File: src/rtl/sequencer_pkg.sv
// Shared opcode, state and default definitions for the program sequencer.
// Latency: none (declarations only).
// Backpressure: none.
package sequencer_pkg;

  localparam logic [1:0] OP_INC  = 2'b00;
  localparam logic [1:0] OP_CLR  = 2'b01;
  localparam logic [1:0] OP_JRS  = 2'b10;
  localparam logic [1:0] OP_HALT = 2'b11;

  typedef enum logic [2:0] {
    ST_IDLE   = 3'd0,
    ST_FETCH  = 3'd1,
    ST_EXEC   = 3'd2,
    ST_SETTLE = 3'd3,
    ST_HALT   = 3'd4
  } state_t;

  localparam int DEFAULT_PC_W          = 2;
  // Must be at least 1: the R1/RS ripple needs a full cycle before RS is read.
  localparam int DEFAULT_SETTLE_CYCLES = 2;

endpackage

File: src/rtl/settle_timer.sv
// Down-counter that times the R1/RS ripple after a register clock or clear pulse.
// Latency: done is high in the SETTLE_CYCLES-th enabled cycle after load.
// Backpressure: none; load takes priority over counting.
module settle_timer
  import sequencer_pkg::*;
#(
  parameter int SETTLE_CYCLES = DEFAULT_SETTLE_CYCLES
) (
  input  logic CLK,
  input  logic Reset,
  input  logic load,
  input  logic en,
  output logic done
);

  localparam int CW = (SETTLE_CYCLES > 1) ? $clog2(SETTLE_CYCLES) : 1;

  logic [CW-1:0] cnt;

  // Load the remaining settle cycles on EXEC, count down while settling.
  always_ff @(posedge CLK or negedge Reset) begin
    if (!Reset) begin
      cnt <= '0;
    end else if (load) begin
      cnt <= CW'(SETTLE_CYCLES - 1);
    end else if (en && (cnt != '0)) begin
      cnt <= cnt - CW'(1);
    end
  end

  assign done = (cnt == '0);

endmodule

File: src/rtl/program_sequencer.sv
// Fetches/decodes program words and drives the R1/RS register's clock and clear.
// Latency: INC/CLR take 2+SETTLE_CYCLES cycles (pc moves on the last), JRS/HALT take 2.
// Backpressure: run is sampled only in IDLE, FETCH and HALT; instructions always complete.
module program_sequencer
  import sequencer_pkg::*;
#(
  parameter int PC_W          = DEFAULT_PC_W,
  parameter int SETTLE_CYCLES = DEFAULT_SETTLE_CYCLES
) (
  input  logic            CLK,
  input  logic            Reset,
  input  logic            run,
  input  logic [PC_W+1:0] instr,
  input  logic [1:0]      r_val,
  input  logic            rs,
  output logic [PC_W-1:0] pc,
  output logic            inc_clk,
  output logic            reg_clr,
  output logic            busy,
  output logic            halted
);

  state_t          state;
  logic [PC_W+1:0] ir;
  logic [1:0]      ir_op;
  logic [PC_W-1:0] ir_arg;
  logic            settle_done;
  // r_val is a debug-only readback; no instruction consumes it.
  logic            unused_r_val;

  assign ir_op        = ir[PC_W+1:PC_W];
  assign ir_arg       = ir[PC_W-1:0];
  assign unused_r_val = ^r_val;

  settle_timer #(
    .SETTLE_CYCLES(SETTLE_CYCLES)
  ) u_settle (
    .CLK   (CLK),
    .Reset (Reset),
    .load  (state == ST_EXEC),
    .en    (state == ST_SETTLE),
    .done  (settle_done)
  );

  // Sequencer FSM; every output is a flop so inc_clk is safe to use as a clock.
  always_ff @(posedge CLK or negedge Reset) begin
    if (!Reset) begin
      state   <= ST_IDLE;
      pc      <= '0;
      ir      <= '0;
      inc_clk <= 1'b0;
      reg_clr <= 1'b0;
      busy    <= 1'b0;
      halted  <= 1'b0;
    end else begin
      // Pulses default low so each lasts exactly one cycle.
      inc_clk <= 1'b0;
      reg_clr <= 1'b0;
      unique case (state)
        ST_IDLE: begin
          pc <= '0;
          if (run) begin
            state <= ST_FETCH;
            busy  <= 1'b1;
          end
        end
        ST_FETCH: begin
          if (!run) begin
            state <= ST_IDLE;
            pc    <= '0;
            busy  <= 1'b0;
          end else begin
            ir    <= instr;
            state <= ST_EXEC;
          end
        end
        ST_EXEC: begin
          case (ir_op)
            OP_INC: begin
              inc_clk <= 1'b1;
              state   <= ST_SETTLE;
            end
            OP_CLR: begin
              reg_clr <= 1'b1;
              state   <= ST_SETTLE;
            end
            OP_JRS: begin
              pc    <= rs ? ir_arg : pc + PC_W'(1);
              state <= ST_FETCH;
            end
            default: begin
              state  <= ST_HALT;
              busy   <= 1'b0;
              halted <= 1'b1;
            end
          endcase
        end
        ST_SETTLE: begin
          if (settle_done) begin
            pc    <= pc + PC_W'(1);
            state <= ST_FETCH;
          end
        end
        ST_HALT: begin
          if (!run) begin
            state  <= ST_IDLE;
            pc     <= '0;
            halted <= 1'b0;
          end
        end
        default: begin
          state  <= ST_IDLE;
          pc     <= '0;
          busy   <= 1'b0;
          halted <= 1'b0;
        end
      endcase
    end
  end

endmodule

File: config.mk
export PLATFORM = asap7
export DESIGN_NAME = program_sequencer
export DESIGN_NICKNAME = d
export VERILOG_FILES = /design/src/rtl/sequencer_pkg.sv /design/src/rtl/settle_timer.sv /design/src/rtl/program_sequencer.sv
export SDC_FILE = /design/constraint.sdc
export NUM_CORES = 1
export LEC_CHECK = 0
export BUFFER_PORTS_ARGS = -buffer_cell BUFx3_ASAP7_75t_R
export CORE_MARGIN = 1.2
export CORE_UTILIZATION = 58
export CORNER = TC
export DETAILED_ROUTE_END_ITERATION = 12
export PLACE_DENSITY = 0.84
export SLEW_MARGIN = 20
export SYNTH_ARGS = -nofsm -noshare
export SYNTH_HDL_FRONTEND = slang
export SYNTH_SLANG_ARGS = --single-unit
File: constraint.sdc
# times in ps, capacitances in fF
create_clock -name CLK -period 420 [get_ports CLK]
set_input_delay 21 -clock CLK [delete_from_list [all_inputs] [get_ports CLK]]
set_output_delay 21 -clock CLK [all_outputs]
set_load 5 [all_outputs]
After elaboration in Yosys (flattened, before gate mapping)

Cells that the tools add are included.
W data, S select, Z words.

ROM bits: 0
Register bits after elaboration: 14
Bits in latches: 0
Memories kept: 0
Output and inout port bits: 6
Word-level logic and storage cells: 62
Memory bits (writable): 0

Bitwise logic cells: 2
Multipliers: 0
Muxes and demuxes: 23
Add/subtract/negate cells: 2
Eq/ne operators: 13
Shift operators: 0
Reduce and logical (&&, ||, !) cells: 14
Divide/modulo/power cells: 0
$lt $le $gt $ge: 0

Operators by type and width:

| operator              | count |
|---|---|
| $pmux W3 S5           | 1 |
| $ne A2 B2 Y1 const B  | 7 |
| $mux W1               | 10 |
| $mux W2               | 5 |
| $mux W3               | 3 |
| $reduce_and A3 Y1     | 3 |
| $eq A3 B2 Y1 const B  | 2 |
| $pmux W2 S3           | 1 |
| $pmux W3 S2           | 1 |
| $reduce_or A2 Y1      | 3 |
| $reduce_or A3 Y1      | 2 |
| $pmux W1 S4           | 1 |
| $reduce_and A4 Y1     | 1 |
| $eq A3 B1 Y1 const B  | 1 |
| $eq A3 B3 Y1 const B  | 1 |
| $logic_not A3 Y1      | 1 |
| $pmux W1 S3           | 1 |
| $add A2 B1 Y2 const B | 1 |
| $eq A2 B1 Y1 const B  | 1 |
| $eq A2 B2 Y1 const B  | 1 |
| $logic_not A2 Y1      | 1 |
| $not A1 Y1            | 2 |
| $reduce_and A2 Y1     | 1 |
| $reduce_bool A2 Y1    | 1 |
| other kinds (2)       | 2 |

Depth between registers and ports, before layout

Gate-level depths: netlist of run 1.

Depth after elaboration: 4
Gate-level depth with buffers: 5

Modules after synthesis

From an unflattened synthesis of run 1, not the netlist that was laid out.

Cell total of the unflattened synthesis: 81
Area, all modules: 11.329 um^2

By module, submodules not included:

| module            | area an instance (um^2) | times used | cells each | sequential area each (um^2) |
|---|---|---|---|---|
| program_sequencer | 10.731                  | 1          | 77         | 4.928 |
| settle_timer      | 0.598                   | 1          | 4          | 0.379 |

Worst setup path before layout of run 1

No wires, ideal clock.

Path kind: register to register
Start point: register state[1]
End point: register pc[1]
Slack: 207.1 ps
Data required time: 401.2 ps
Setup time: 18.8 ps
Cell stages (with the launch flop): 6
Path buffers: 1
Arrival time: 194.1 ps
Period minus slack after synthesis: 212.9 ps
Cells stage by stage: DFFASRHQNx1 BUFx6f OR3x1 AO21x2 NAND2x1 OA21x2

Word-level cells in the longest chain between the ends: 4

RTL lines:

| what                                                | line                     | source |
|---|---|---|
| start: declaration                                  | program_sequencer.sv:23  | `state_t state;` |
| start signal: assignment                            | program_sequencer.sv:48  | `state <= ST_IDLE;` |
| start signal: assignment                            | program_sequencer.sv:63  | `state <= ST_FETCH;` |
| start signal: assignment                            | program_sequencer.sv:69  | `state <= ST_IDLE;` |
| $eq A3 B3 Y1 / $eq A3 B1 Y1 (equally long branches) | program_sequencer.sv:59  | `unique case (state)` |
| $reduce_or A2 Y1 (no source line)                   | --                       |  |
| $ne A2 B2 Y1 (no source line)                       | --                       |  |
| $reduce_and A3 Y1 (no source line)                  | --                       |  |
| end signal: assignment                              | program_sequencer.sv:88  | `pc <= rs ? ir_arg : pc + PC_W'(1);` |
| end signal: assignment                              | program_sequencer.sv:100 | `pc <= pc + PC_W'(1);` |
| end: declaration                                    | program_sequencer.sv:16  | `output logic [PC_W-1:0] pc,` |

Several ways; a longest one is shown, not always the timed one.
A chain may end at the register's enable or synchronous reset.

Worst setup path in the final report of run 1

Start point: register state[1]
End point: register pc[0]

The elaborated chain is that of the path after synthesis.

==> flow_metrics.env, run 1 <==
export IMPL_status="finished, final reports clean"
export IMPL_critical_path_class="register to register"
export IMPL_ant_nets=0
export IMPL_arrival_ps=293
export IMPL_drc=0
export IMPL_ys_warnings_count=1
export IMPL_post_drt_wl_per_cell_um=1.283
export IMPL_grt_overflow_total=0
export IMPL_root_buffer="BUFx2"
export IMPL_hpwlAfterDp_um=138.9
export IMPL_dr_pass1_iters=3
export IMPL_ys_seq_area_share_pct=49.86
export IMPL_fin_util_pct=80.09
export IMPL_min_period_ps=265.2
export IMPL_synth_flop_cell="DFFASRHQNx1"
export IMPL_cap_violations=0
export IMPL_setup_violations=0
export IMPL_p_leak_nw=9.097
export IMPL_grt_pass1_vias=726
export IMPL_routed_wl_m3_um=91
export IMPL_ys_ff_latch=14
export IMPL_grt_setup_unrepaired="no"
export IMPL_hold_viol_final=0
export IMPL_h_tree_depth=1
export IMPL_worst_pin_slew_ps=113.1
export IMPL_syn_inst=75
export IMPL_fin_nets=120
export IMPL_cts_tree="done"
export IMPL_routed_via_density=5.326
export IMPL_die_x_um=6.683
export IMPL_track_usage_pct=5.943
export IMPL_route_m4_wl_um=19
export IMPL_power_density_nw_per_um2=13880
export IMPL_path_clk_slew_ps=23
export IMPL_core_area_um2=17.06
export IMPL_fillers=87
export IMPL_worstSetupEndpointType="register"
export IMPL_slew_limit_headroom_pct=64.64
export IMPL_crit_fanout=12
export IMPL_hold_class="primary input to async pin"
export IMPL_clkLatencyLatePin_ps=42
export IMPL_fin_tns_setup_ps=0
export IMPL_netSwitchingPower_mw=0.07724
export IMPL_grt_max_degree=15
export IMPL_grt_pass1_wl_um=314
export IMPL_power_share_switching_pct=40.73
export IMPL_postCtsSetupBuffers=0
export IMPL_initial_core_util_pct=62.39
export IMPL_clock_sinks=14
export IMPL_numCtsBuffers=3
export IMPL_via_count=735
export IMPL_comb_power_share_pct=48.5
export IMPL_critPathLaunchType="register"
export IMPL_synthArstFlopShare_pct=100.0
export IMPL_diodes=0
export IMPL_drv_slew=0
export IMPL_layout_drive_gt1_share_pct=37.04
export IMPL_setup_slack_ps=154.8
export IMPL_avgSynthCellArea_um2=0.1419
export IMPL_p_seq_share_pct=41.5
export IMPL_synth_area_um2=10.64
export IMPL_cts_buffer_depth=2
export IMPL_dp_cells=130
export IMPL_worst_clock_skew_ps=2.886
export IMPL_finalInstanceArea_um2=13.66
export IMPL_fp_dieH_um=6.683
export IMPL_wirelength_um=177
export IMPL_place_ws_ps=161.2
export IMPL_hold_slack_ps=7.147
export IMPL_worstPathRequired_ps=448
export IMPL_place_gp_congestion=0.4798
export IMPL_multiInputGateArea_um2=4.505
export IMPL_area_delta_synth_final_pct=28.36
export IMPL_peakVddDrop_uv=4272
export IMPL_clock_fmax_ghz=3.771
export IMPL_yosysUniqueCellTypes=23
export IMPL_io_buffers=13
export IMPL_final_cells=138
export IMPL_io_pins=16
export IMPL_dieArea_um2=44.66
export IMPL_p_clk_share_pct=10.0
export IMPL_finalPower_mw=0.1896
export IMPL_regArea_um2=5.307
export IMPL_rows=15
export IMPL_placed_area_um2=13.08
export IMPL_m2_length_um=58
export IMPL_drt_initial_drc_count=4
export IMPL_p_int_mw=0.1124
export IMPL_finalCritPeriodShare_pct=63.14
==> layer usage <==
layer	up-vias	global-route usage, %	share of wire (%)
M6	0	0	0
M1	301	-	-
M7	-	0	0
M2	383	10.85	33
M4	13	3.201	11
M3	38	11.91	51
M5	0	3.293	4.5
==> flip-flops by register name (all words and copies together) (netlist names) <==
register      count
reg_clr           1
state             3
busy              1
inc_clk           1
pc                2
halted            1
u_settle.cnt      1
ir                4
==> synthesized netlist by cell type (2+ instances only) <==
cell	n	area, um^2
DFFASRHQNx1	14	5.307
INVx1	12	0.5249
AND2x2	8	0.6998
AO21x1	6	0.5249
NOR2x1	4	0.3499
OAI21x1	3	0.3499
OR3x1	3	0.2624
OR4x1	3	0.3062
AND4x1	2	0.2041
AO21x2	2	0.2041
AO32x1	2	0.2333
AOI21x1	2	0.2333
INVx2	2	0.1166
NAND2x1	2	0.1750
OA21x2	2	0.2041
==> worst paths after layout <==
kind / start / to / slack, ps / cells after the start
max in group asynchronous: Reset / state[2] / 392 / 3
min in group CLK: instr[1] / ir[1] / 12 / 3
min reg2reg: u_settle.cnt / u_settle.cnt / 60 / 1
min: Reset / pc[0] / 7 / 3
max reg2reg: state[1] / pc[0] / 155 / 5
max: state[1] / pc[0] / 155 / 5
==> power by group through the flow <==
| stage | Combinational (mW) | Sequential [mW] | Clock (mW) |
|---|---|---|---|
| 3_3_place_gp | 0.0898 | 0.0792 | 0 |
| 5_1_grt | 0.0975 | 0.0802 | 0.0212 |
| 6_report | 0.0920 | 0.0788 | 0.0189 |
| 4_1_cts | 0.0923 | 0.0785 | 0.0196 |
| 2_1_floorplan | 0.0799 | 0.0745 | 0 |
| 3_5_place_dp | 0.0912 | 0.0796 | 0 |
==> critical path, stage by stage, from the launching register on <==
cell and delay [ps]:
DFFASRHQNx1 105, NAND2x2 40, OR2x2 30, AO21x2 25
AND4x1 31, AO21x2 17
==> placed cells by master (no fill, tap or decap), drive strengths merged <==
| master | netlist | routed |
|---|---|---|
| AO32 | 2 | 2 |
| TIEHI | 1 | 14 |
| OR4 | 4 | 4 |
| XNOR2 | 1 | 1 |
| OR3 | 3 | 3 |
| AND4 | 2 | 2 |
| OA21 | 2 | 2 |
| NOR2 | 4 | 4 |
| OA211 | 1 | 1 |
| OR2 | 1 | 1 |
| NAND2 | 3 | 3 |
| INV | 14 | 14 |
| DFFASRHQN | 14 | 14 |
| AND2 | 8 | 8 |
| AO21 | 8 | 8 |
| OAI21 | 3 | 3 |
| AOI21 | 2 | 2 |
| AO22 | 1 | 1 |
| BUF | 1 | 21 |
==> cells by family after synthesis <==
family | Yosys count | share of synthesized area, %
simple gates | 25 | 22.05
xor+xnor | 1 | 1.507
flops | 14 | 49.86
buf+inv | 15 | 7.397
compound gates | 19 | 18.77
other cells | 1 | 0.4110
==> final cells by class <==
cell class | instances | area share, %
sequential | 14 | 38.85
multi-input combinational | 45 | 32.98
timing repair buffer | 18 | 10.99
tap | 30 | 6.403
inverter | 14 | 4.696
tie | 14 | 4.482
clock buffer | 3 | 1.601
==> timing repair <==
item,in CTS,in global routing
endpoints found under the hold margin,17,0
gates resized for setup,0,0
hold buffers,5,0
Note: power is estimated with default switching activity, not from simulation.
==> run 2, diff against run 1 <==
--- a/config.mk
+++ b/config.mk
@@ -5,12 +5,13 @@
 export SDC_FILE = /design/constraint.sdc
 export NUM_CORES = 1
 export LEC_CHECK = 0
+export ABC_AREA = 1
 export BUFFER_PORTS_ARGS = -buffer_cell BUFx3_ASAP7_75t_R
 export CORE_MARGIN = 1.2
-export CORE_UTILIZATION = 58
+export CORE_UTILIZATION = 56
 export CORNER = TC
 export DETAILED_ROUTE_END_ITERATION = 12
-export PLACE_DENSITY = 0.84
+export PLACE_DENSITY = 0.8
 export SLEW_MARGIN = 20
 export SYNTH_ARGS = -nofsm -noshare
 export SYNTH_HDL_FRONTEND = slang
==> constraint.sdc (replaced) <==
# times in ps, capacitances in fF
create_clock -name CLK -period 265 [get_ports CLK]
set_input_delay 13.25 -clock CLK [delete_from_list [all_inputs] [get_ports CLK]]
set_output_delay 13.25 -clock CLK [all_outputs]
set_load 5 [all_outputs]
==> flow_metrics.env, run 2 <==
export IMPL_final_cells=164
export IMPL_clock_fmax_ghz=3.988
export IMPL_initial_core_util_pct=59.88
export IMPL_mostFrequentLayoutCells="18 x INVx1, 16 x BUFx3, 14 x DFFASRHQNx1, 14 x TIEHIx1"
export IMPL_path_clk_slew_ps=26
export IMPL_post_drt_wl_per_cell_um=1.311
export IMPL_routed_via_density=5.549
export IMPL_die_x_um=7.256
export IMPL_grt_overflow_total=0
export IMPL_arrival_ps=275
export IMPL_crit_fanout=8
export IMPL_synth_area_um2=13.21
export IMPL_reg2reg_from="state[2]"
export IMPL_largest_registers="ir x4, state x3, pc x2"
export IMPL_yosys_top_cells_area="DFFASRHQNx1 40%, INVx1 6.0%, NOR2x1 6.0%, OAI21x1 5.3%, NAND3x1 4.9%"
export IMPL_slowest_stage="DFFASRHQNx1"
export IMPL_worstPathRequired_ps=289
export IMPL_p_leak_nw=11.19
export IMPL_synthArstFlopShare_pct=100.0
export IMPL_power_density_nw_per_um2=23050
export IMPL_root_buffer="BUFx2"
export IMPL_dr_pass1_iters=1
export IMPL_ys_seq_area_share_pct=40.18
export IMPL_fillers=127
export IMPL_place_gp_congestion=0.4596
export IMPL_ant_nets=0
export IMPL_cap_violations=0
export IMPL_critPathLaunch="state[2]"
export IMPL_worst_pin_slew_ps=87.29
export IMPL_numCtsBuffers=3
export IMPL_drv_slew=0
export IMPL_finalPower_mw=0.3784
export IMPL_hpwlAfterDp_um=168.5
export IMPL_drt_initial_drc_count=0
export IMPL_yosysUniqueCellTypes=26
export IMPL_dp_cells=153
export IMPL_area_delta_synth_final_pct=24.29
export IMPL_dieArea_um2=52.65
export IMPL_core_area_um2=22.06
export IMPL_via_count=910
export IMPL_fp_dieH_um=7.256
export IMPL_hold_class="primary input to register"
export IMPL_crit_family="flip-flops"
export IMPL_slew_limit_headroom_pct=72.72
export IMPL_synth_commonest_cells="18 x INVx1, 14 x DFFASRHQNx1, 9 x NOR2x1, 7 x AO21x1"
export IMPL_track_usage_pct=5.612
export IMPL_cpPeakStageDelay_ps=96
export IMPL_peakVddDrop_uv=9651
export IMPL_regMostFlops="ir"
export IMPL_worst_clock_skew_ps=3.658
export IMPL_diodes=0
export IMPL_yosysMostFrequentCell="INVx1"
export IMPL_min_period_ps=250.7
export IMPL_cts_resized=0
export IMPL_worstSetupEndpointType="register"
export IMPL_setup_violations=0
export IMPL_ys_warnings_count=1
export IMPL_h_tree_depth=1
export IMPL_cp_num_buf_inv=1
export IMPL_wirelength_um=215
export IMPL_grt_max_degree=15
export IMPL_yosysTopAreaCell="DFFASRHQNx1"
export IMPL_grt_pass1_vias=925
export IMPL_hold_viol_final=0
export IMPL_rows=17
export IMPL_fin_nets=141
export IMPL_largest_reg_flops=4
export IMPL_grt_pass1_wl_um=373
export IMPL_clock_sinks=14
export IMPL_fin_tns_setup_ps=0
export IMPL_io_buffers=13
export IMPL_synth_flop_cell="DFFASRHQNx1"
export IMPL_avgSynthCellArea_um2=0.1420
export IMPL_ys_ff_latch=14
export IMPL_cts_tree="done"
export IMPL_finalCritPeriodShare_pct=94.61
export IMPL_hp_start="instr[0]"
export IMPL_crit_chain="AND2x4, NAND2x2, OAI21x1, INVx2, NAND2x2, OAI21x1"
export IMPL_drc=0
export IMPL_cts_buffer_depth=2
export IMPL_status="finished, final reports clean"
export IMPL_critical_path_class="register to register"
export IMPL_critPathLaunchType="register"
export IMPL_synth_top_area_share_pct=40.18
export IMPL_clkLatencyLatePin_ps=42
export IMPL_io_pins=16
export IMPL_layout_drive_gt1_share_pct=30.77
export IMPL_grt_setup_unrepaired="no"
export IMPL_syn_inst=93
export IMPL_hold_slack_ps=1.095
export IMPL_fin_util_pct=74.42
export IMPL_final_common_cell="INVx1"
==> run 2: worst reg2reg max path, stage delays in order, from the launching register on <==
cell	delay, ps
DFFASRHQNx1	96
AND2x4	43
NAND2x2	25
OAI21x1	27
INVx2	16
NAND2x2	12
OAI21x1	14
==> run 2: timing repair <==
item	4_1_cts	5_1_grt
endpoints found under the setup margin	0	2
hold buffers	6	0
setup buffers	0	1
endpoints found under the hold margin	17	0
==> run 2: area by class of cell <==
cell class / instances / area [um^2] / area share, %
well taps: 34 / 0.9914 / 6.039
tie cells: 14 / 0.6124 / 3.730
flip-flops and latches: 14 / 5.307 / 32.33
inverters: 20 / 0.9914 / 6.039
repair buffers: 23 / 1.983 / 12.08
clock buffers: 4 / 0.3937 / 2.398
multi-input cells: 55 / 6.138 / 37.39
==> run 2: kinds of logic after synthesis <==
| group | synth area share (%) |
|---|---|
| AOI/OAI and AO/OA | 16.11 |
| and+or+nand+nor | 29.14 |
| xor gates and xnor gates | 1.214 |
| buffers and inverters | 13.02 |
| other | 0.3311 |
| DFF | 40.18 |
==> run 2: per-layer routing <==
layer	track usage (%)	wire (um)	vias to the layer above
M1	-	-	352
M6	0	0	0
M4	2.029	12	13
M2	11.40	81	511
M7	0	0	-
M5	1.750	8	0
M3	12.05	113	34
==> run 2: where the power goes <==
| group | internal [mW] | switching, mW |
|---|---|---|
| clock network | 0.0242 | 0.0199 |
| registers | 0.0922 | 0.0213 |
| logic | 0.0919 | 0.129 |
| total | 0.208 | 0.170 |
==> run 2: through the flow <==
step,setup WS [ps],area [um^2]
6_report,14.27,16.42
5_1_grt,3.687,16.42
3_5_place_dp,9.651,15.44
3_3_place_gp,14.16,15.44
2_1_floorplan,45.20,13.78
4_1_cts,8.224,16.27
==> run 2: worst paths after layout <==
check | end | slack, ps | depth (start not counted)
max in group asynchronous | inc_clk | 229 | 4
setup / recovery | pc[1] | 14 | 6
setup reg to reg | pc[1] | 14 | 6
hold / removal | ir[0] | 1 | 3
min in group asynchronous | state[0] | 15 | 4
hold reg to reg | busy | 56 | 1
